### src/rtl/piso_pkg.sv
// ---------------------------------------------------------------------------
// piso_pkg
// Shared definitions for the piso_tx parallel-in serial-out transmitter.
//   state_e        : transmitter FSM states (IDLE, SHIFT, optional PARITY)
//   DEFAULT_WIDTH  : default number of data bits per word
//   countWidth()   : bit-counter width for a given word width (minimum 1)
// ---------------------------------------------------------------------------
package piso_pkg;

    typedef enum logic [1:0] {
        ST_IDLE   = 2'd0,
        ST_SHIFT  = 2'd1,
        ST_PARITY = 2'd2
    } state_e;

    localparam int DEFAULT_WIDTH = 8;

    // A one-bit word still needs a one-bit counter, so $clog2 is floored at 1.
    function automatic int countWidth(input int width);
        return (width > 1) ? $clog2(width) : 1;
    endfunction

endpackage

### src/rtl/piso_bit_counter.sv
// ---------------------------------------------------------------------------
// piso_bit_counter
// Up-counter that tracks which bit of the word is currently on the line.
// Updates on the falling edge of clk; asynchronous active-high reset.
// Ports:
//   clk        : clock, falling-edge active
//   reset      : asynchronous, active-high; clears the count
//   clear_i    : synchronous clear to 0 (has priority over enable_i)
//   enable_i   : increment by one
//   terminal_o : high while the count equals WIDTH-1
// ---------------------------------------------------------------------------
module piso_bit_counter
    import piso_pkg::*;
#(
    parameter int WIDTH = DEFAULT_WIDTH
) (
    input  logic clk,
    input  logic reset,
    input  logic clear_i,
    input  logic enable_i,
    output logic terminal_o
);

    localparam int CW = countWidth(WIDTH);
    localparam logic [CW-1:0] LAST = CW'(WIDTH - 1);

    logic [CW-1:0] count_q, count_d;

    // Next count: clear wins so a new word always starts from bit 0.
    always_comb begin
        count_d = count_q;
        if (clear_i) begin
            count_d = '0;
        end else if (enable_i) begin
            count_d = count_q + 1'b1;
        end
    end

    // Count register, same falling-edge clocking as the rest of the link.
    always_ff @(negedge clk or posedge reset) begin
        if (reset) begin
            count_q <= '0;
        end else begin
            count_q <= count_d;
        end
    end

    assign terminal_o = (count_q == LAST);

endmodule

### src/rtl/piso_tx.sv
// ---------------------------------------------------------------------------
// piso_tx
// Parallel-in serial-out transmitter for the serial shift link. Accepts one
// WIDTH-bit word via a valid/ready handshake, then drives it out one bit per
// clock period on ser_out, qualified by ser_valid, and pulses done for one
// period once the word has been sent. All state changes on the falling edge
// of clk; reset is asynchronous and active-high.
//
// Optional feature (macro PISO_TX_PARITY_EN): appends one even-parity bit
// after the data bits; done then follows the parity period.
//
// Ports:
//   clk        : clock, falling-edge active
//   reset      : asynchronous, active-high reset
//   load_valid : load_data holds a word to send
//   load_ready : transmitter is idle and will accept a word
//   load_data  : word to transmit
//   ser_out    : serial data bit (registered)
//   ser_valid  : ser_out carries a transmitted bit (registered)
//   busy       : a word is in flight
//   done       : one-period pulse after the final bit (registered)
// ---------------------------------------------------------------------------
module piso_tx
    import piso_pkg::*;
#(
    parameter int WIDTH     = DEFAULT_WIDTH,
    parameter bit LSB_FIRST = 1'b1
) (
    input  logic             clk,
    input  logic             reset,
    input  logic             load_valid,
    output logic             load_ready,
    input  logic [WIDTH-1:0] load_data,
    output logic             ser_out,
    output logic             ser_valid,
    output logic             busy,
    output logic             done
);

    state_e           state_q, state_d;
    logic [WIDTH-1:0] shiftReg_q, shiftReg_d;
    logic             serOut_q, serOut_d;
    logic             serValid_q, serValid_d;
    logic             done_q, done_d;
`ifdef PISO_TX_PARITY_EN
    logic             parity_q, parity_d;
`endif

    logic             loadFire;
    logic             lastBit;
    logic             cntEnable;
    logic [WIDTH-1:0] srcWord;
    logic [WIDTH-1:0] nextRest;
    logic             nextBit;

    assign loadFire  = (state_q == ST_IDLE) && load_valid;
    assign cntEnable = (state_q == ST_SHIFT) && !lastBit;

    piso_bit_counter #(
        .WIDTH (WIDTH)
    ) u_bit_counter (
        .clk        (clk),
        .reset      (reset),
        .clear_i    (loadFire),
        .enable_i   (cntEnable),
        .terminal_o (lastBit)
    );

    // The outgoing bit comes straight from load_data on the handshake edge
    // (zero latency) and from the shift register afterwards, so one
    // extract-and-shift path serves both cases.
    always_comb begin
        srcWord = loadFire ? load_data : shiftReg_q;
        if (LSB_FIRST) begin
            nextBit  = srcWord[0];
            nextRest = srcWord >> 1;
        end else begin
            nextBit  = srcWord[WIDTH-1];
            nextRest = srcWord << 1;
        end
    end

    // State and output registers.
    always_ff @(negedge clk or posedge reset) begin
        if (reset) begin
            state_q    <= ST_IDLE;
            shiftReg_q <= '0;
            serOut_q   <= 1'b0;
            serValid_q <= 1'b0;
            done_q     <= 1'b0;
`ifdef PISO_TX_PARITY_EN
            parity_q   <= 1'b0;
`endif
        end else begin
            state_q    <= state_d;
            shiftReg_q <= shiftReg_d;
            serOut_q   <= serOut_d;
            serValid_q <= serValid_d;
            done_q     <= done_d;
`ifdef PISO_TX_PARITY_EN
            parity_q   <= parity_d;
`endif
        end
    end

    // Next-state logic.
    always_comb begin
        state_d = state_q;
        case (state_q)
            ST_IDLE: begin
                if (load_valid) begin
                    state_d = ST_SHIFT;
                end
            end
            ST_SHIFT: begin
                if (lastBit) begin
`ifdef PISO_TX_PARITY_EN
                    state_d = ST_PARITY;
`else
                    state_d = ST_IDLE;
`endif
                end
            end
`ifdef PISO_TX_PARITY_EN
            ST_PARITY: begin
                state_d = ST_IDLE;
            end
`endif
            default: begin
                state_d = ST_IDLE;
            end
        endcase
    end

    // Registered-output next values; the line idles at 0 with ser_valid low.
    always_comb begin
        shiftReg_d = shiftReg_q;
        serOut_d   = 1'b0;
        serValid_d = 1'b0;
        done_d     = 1'b0;
`ifdef PISO_TX_PARITY_EN
        parity_d   = parity_q;
`endif
        case (state_q)
            ST_IDLE: begin
                if (load_valid) begin
                    shiftReg_d = nextRest;
                    serOut_d   = nextBit;
                    serValid_d = 1'b1;
`ifdef PISO_TX_PARITY_EN
                    parity_d   = ^load_data;
`endif
                end
            end
            ST_SHIFT: begin
                if (!lastBit) begin
                    shiftReg_d = nextRest;
                    serOut_d   = nextBit;
                    serValid_d = 1'b1;
                end else begin
`ifdef PISO_TX_PARITY_EN
                    serOut_d   = parity_q;
                    serValid_d = 1'b1;
`else
                    done_d     = 1'b1;
`endif
                end
            end
`ifdef PISO_TX_PARITY_EN
            ST_PARITY: begin
                done_d = 1'b1;
            end
`endif
            default: begin
            end
        endcase
    end

    assign load_ready = (state_q == ST_IDLE);
    assign busy       = (state_q != ST_IDLE);
    assign ser_out    = serOut_q;
    assign ser_valid  = serValid_q;
    assign done       = done_q;

endmodule

### config.mk
export PLATFORM = ihp-sg13g2
export DESIGN_NAME = piso_tx
export DESIGN_NICKNAME = d
export VERILOG_FILES = /design/src/rtl/piso_pkg.sv /design/src/rtl/piso_bit_counter.sv /design/src/rtl/piso_tx.sv
export SDC_FILE = /design/constraint.sdc
export NUM_CORES = 1
export LEC_CHECK = 0
export BUFFER_PORTS_ARGS = -buffer_cell sg13g2_buf_1
export CAP_MARGIN = 20
export CORE_AREA = 18 18 81 84
export CTS_CLUSTER_SIZE = 4
export DETAILED_ROUTE_END_ITERATION = 7
export DIE_AREA = 0 0 99 102
export PLACE_DENSITY_LB_ADDON = 0.05
export RECOVER_POWER = 25
export SYNTH_ARGS = -nofsm -noshare
export SYNTH_HDL_FRONTEND = slang
export SYNTH_HIERARCHICAL = 1
export SYNTH_SLANG_ARGS = --single-unit
### constraint.sdc
create_clock -name clk -period 1.17 [get_ports clk]
set_input_delay 0.1755 -clock clk [delete_from_list [all_inputs] [get_ports clk]]
set_output_delay 0.1755 -clock clk [all_outputs]
set_load 0.02 [all_outputs]
==> results.json <==
{
  "status": "finished, violations left",
  "violations": "negative setup slack",
  "fin_ws_ns": -0.106,
  "r2r_cells": 7,
  "drc": 0,
  "yosysWarnings": 4,
  "post_drt_wl_per_cell_um": 20.0,
  "max_stage_delay_ns": 0.20,
  "ant_nets": 0,
  "antenna_found_initial": 0,
  "gp_congestion": 0.476,
  "netlist_area_um2": 1230,
  "ir_worst_vdd_mv": 13.7,
  "synthSimpleGateAreaFrac_pct": 13.1,
  "final_cells": 108,
  "hold_viol_final": 0,
  "grt_pass1_wl_um": 3560,
  "grt_pass1_vias": 575,
  "cts_tree": "done",
  "synthMuxAreaShare_pct": 4.41,
  "critPathSlowestCell": "dfrbpq_2",
  "mostFrequentLayoutCell": "buf_1",
  "critPathTopFamily": "flip-flops",
  "cp-start-kind": "register",
  "skew_ns": 0.00711,
  "nNetsFinal": 121,
  "grt_max_degree": 9,
  "hold_ws_ns": 0.306,
  "cts_buffers": 3,
  "cts_hold_buf": 0,
  "h-tree-depth": 1,
  "path_buf_inv": 1,
  "drt-pass1-iter-count": 2,
  "design_area_um2": 1550,
  "area_growth_pct": 25.4,
  "syn-num-nets": 77,
  "rsz0062_at_grt": "yes",
  "crit_start": "state_q[0]",
  "clk_pin_slew_worst_paths_ns": 0.03,
  "die_height_um": 102,
  "cts-root-buf": "buf_2",
  "dp_cells": 88,
  "crit_path_end": "busy",
  "crit_required_ns": 0.99,
  "diodes": 0,
  "crit_chain": "buf_2",
  "coreArea_um2": 4010,
  "worst_slew_pin_slew_ns": 0.152,
  "synthDistinctLibCells": 22,
  "slew_headroom_pct": 93.9,
  "cap_viol_max_count": 0,
  "final_cell_mix": "22 x buf_1, 20 x inv_1, 11 x dfrbpq_1",
  "slew_viol_final": 0,
  "path_max_fanout": 3,
  "rrSetupSlack_ns": 0.05,
  "grt_usage_pct": 3.26,
  "timing.rr.end": "u_bit_counter/count_q[1]",
  "routed_wl_um": 2160,
  "hold_path.class": "register to register",
  "fanout_violations": 0,
  "synth-seq-area-share_pct": 55.6,
  "p_leak_nw": 157,
  "avgSynthCellArea_um2": 18.7,
  "drt_iter0_drc": 31,
  "fp.dieArea_um2": 10100,
  "cts.sink_count": 14,
  "setup_viol": 5,
  "row_count": 17,
  "dr_total_vias": 522,
  "crit_type": "register to output pin",
  "taps": 0,
  "synth_xor_area_share_pct": 3.53,
  "clock_path_buffers": 2,
  "die_w_um": 99,
  "p_per_area_nw_per_um2": 1200,
  "synth_compound_area_share_pct": 13.7,
  "start_util_pct": 30.8,
  "placed_area_um2": 1380,
  "cp-end-kind": "output pin",
  "portBuffers": 15,
  "crit_cells": 1,
  "avgViaCountPerCell": 4.83,
  "power_mw": 1.86,
  "cp.arrival_ns": 1.10,
  "synth_comb_area_leader": "compound AO/OA/AOI/OAI gates",
  "hpwl_um": 1680,
  "post-place-ws_ns": -0.153,
  "drive_above_1_share_pct": 16.7,
  "ys_ff_latch": 14,
  "overflow": 0,
  "clk_latency_ns": 0.21,
  "rr_startpoint": "state_q[0]",
  "synth_cells": 66,
  "ios": 16,
  "hold_depth": 2
}
## worst register-to-register path: stages (launching register included)
cell and delay [ns]:
dfrbpq_2 0.20, buf_1 0.11, buf_1 0.17, nor2b_2 0.20, buf_1 0.10, nand2_1 0.06
xor2_1 0.10, nor2_1 0.05
## cells by family after synthesis
group	Yosys count
buffers and inverters	11
AO/OA/AOI/OAI	17
AND/OR/NAND/NOR	18
XOR/XNOR	3
multiplexers	3
flip-flops	14
## routing by layer
metal / vias up / part of all wire (%) / wire (µm) / track usage, %
Metal1: 311 / - / - / -
Metal2: 209 / 64 / 1390 / 9.40
Metal3: 2 / 36 / 773 / 4.20
Metal4: 0 / 0.14 / 3 / 0
Metal5: - / 0 / 0 / 0
## repair_timing
item                       CTS  global route
gates resized for setup      6             7
setup endpoints to repair    5             6
setup buffers                1             4
## flip-flops by register name, summed over array words and instances, names as in the netlist
| signal | cells |
|---|---|
| shiftReg_q | 7 |
| u_bit_counter/count_q | 3 |
| done | 1 |
| ser_out | 1 |
| ser_valid | 1 |
| state_q | 1 |
## worst min path at each step
stage	slack, ns	to	startpoint
floorplan	0.27	shiftReg_q[6]	shiftReg_q[6]
global placement	0.29	shiftReg_q[4]	shiftReg_q[4]
detailed placement	0.29	shiftReg_q[4]	shiftReg_q[4]
CTS	0.31	shiftReg_q[4]	shiftReg_q[4]
global route	0.32	shiftReg_q[4]	shiftReg_q[4]
finish	0.31	shiftReg_q[4]	shiftReg_q[4]
## Yosys cell counts (all sizes together)
cell type / n / area, µm²
mux2: 3 / 54.4
nor2b: 2 / 25.4
xor2: 2 / 29.0
dfrbpq: 14 / 686
xnor2: 1 / 14.5
a22oi: 3 / 32.5
and2: 2 / 20.0
nand2: 2 / 14.5
and3: 1 / 12.7
nor3: 1 / 9.07
nand2b: 3 / 27.2
o21ai: 7 / 63.5
a21oi: 6 / 59.9
nor2: 6 / 43.5
a21o: 1 / 12.7
nand3: 1 / 9.07
inv: 9 / 50.8
buf: 2 / 68.9
## area by class of cell
class,count,area (µm²)
Clock buffer,3,27.2
Clock inverter,14,76.2
Fill cell,280,2460
Inverter,7,43.5
Multi-Input combinational cell,41,428
Sequential cell,14,691
Timing Repair Buffer,29,281
## report_power, final
group          internal, mW  switching [mW]
Sequential            0.941          0.0830
Combinational         0.313           0.277
Clock                0.0883           0.153
## stage by stage
stage	TNS, ns	util, %
2_1_floorplan	0	-
3_3_place_gp	-1.38	34.3
3_5_place_dp	-1.47	34.3
4_1_cts	-0.421	37.4
5_1_grt	-0.739	38.6
6_report	-0.384	38.6
No activity file was read; power rests on OpenSTA's default activity.
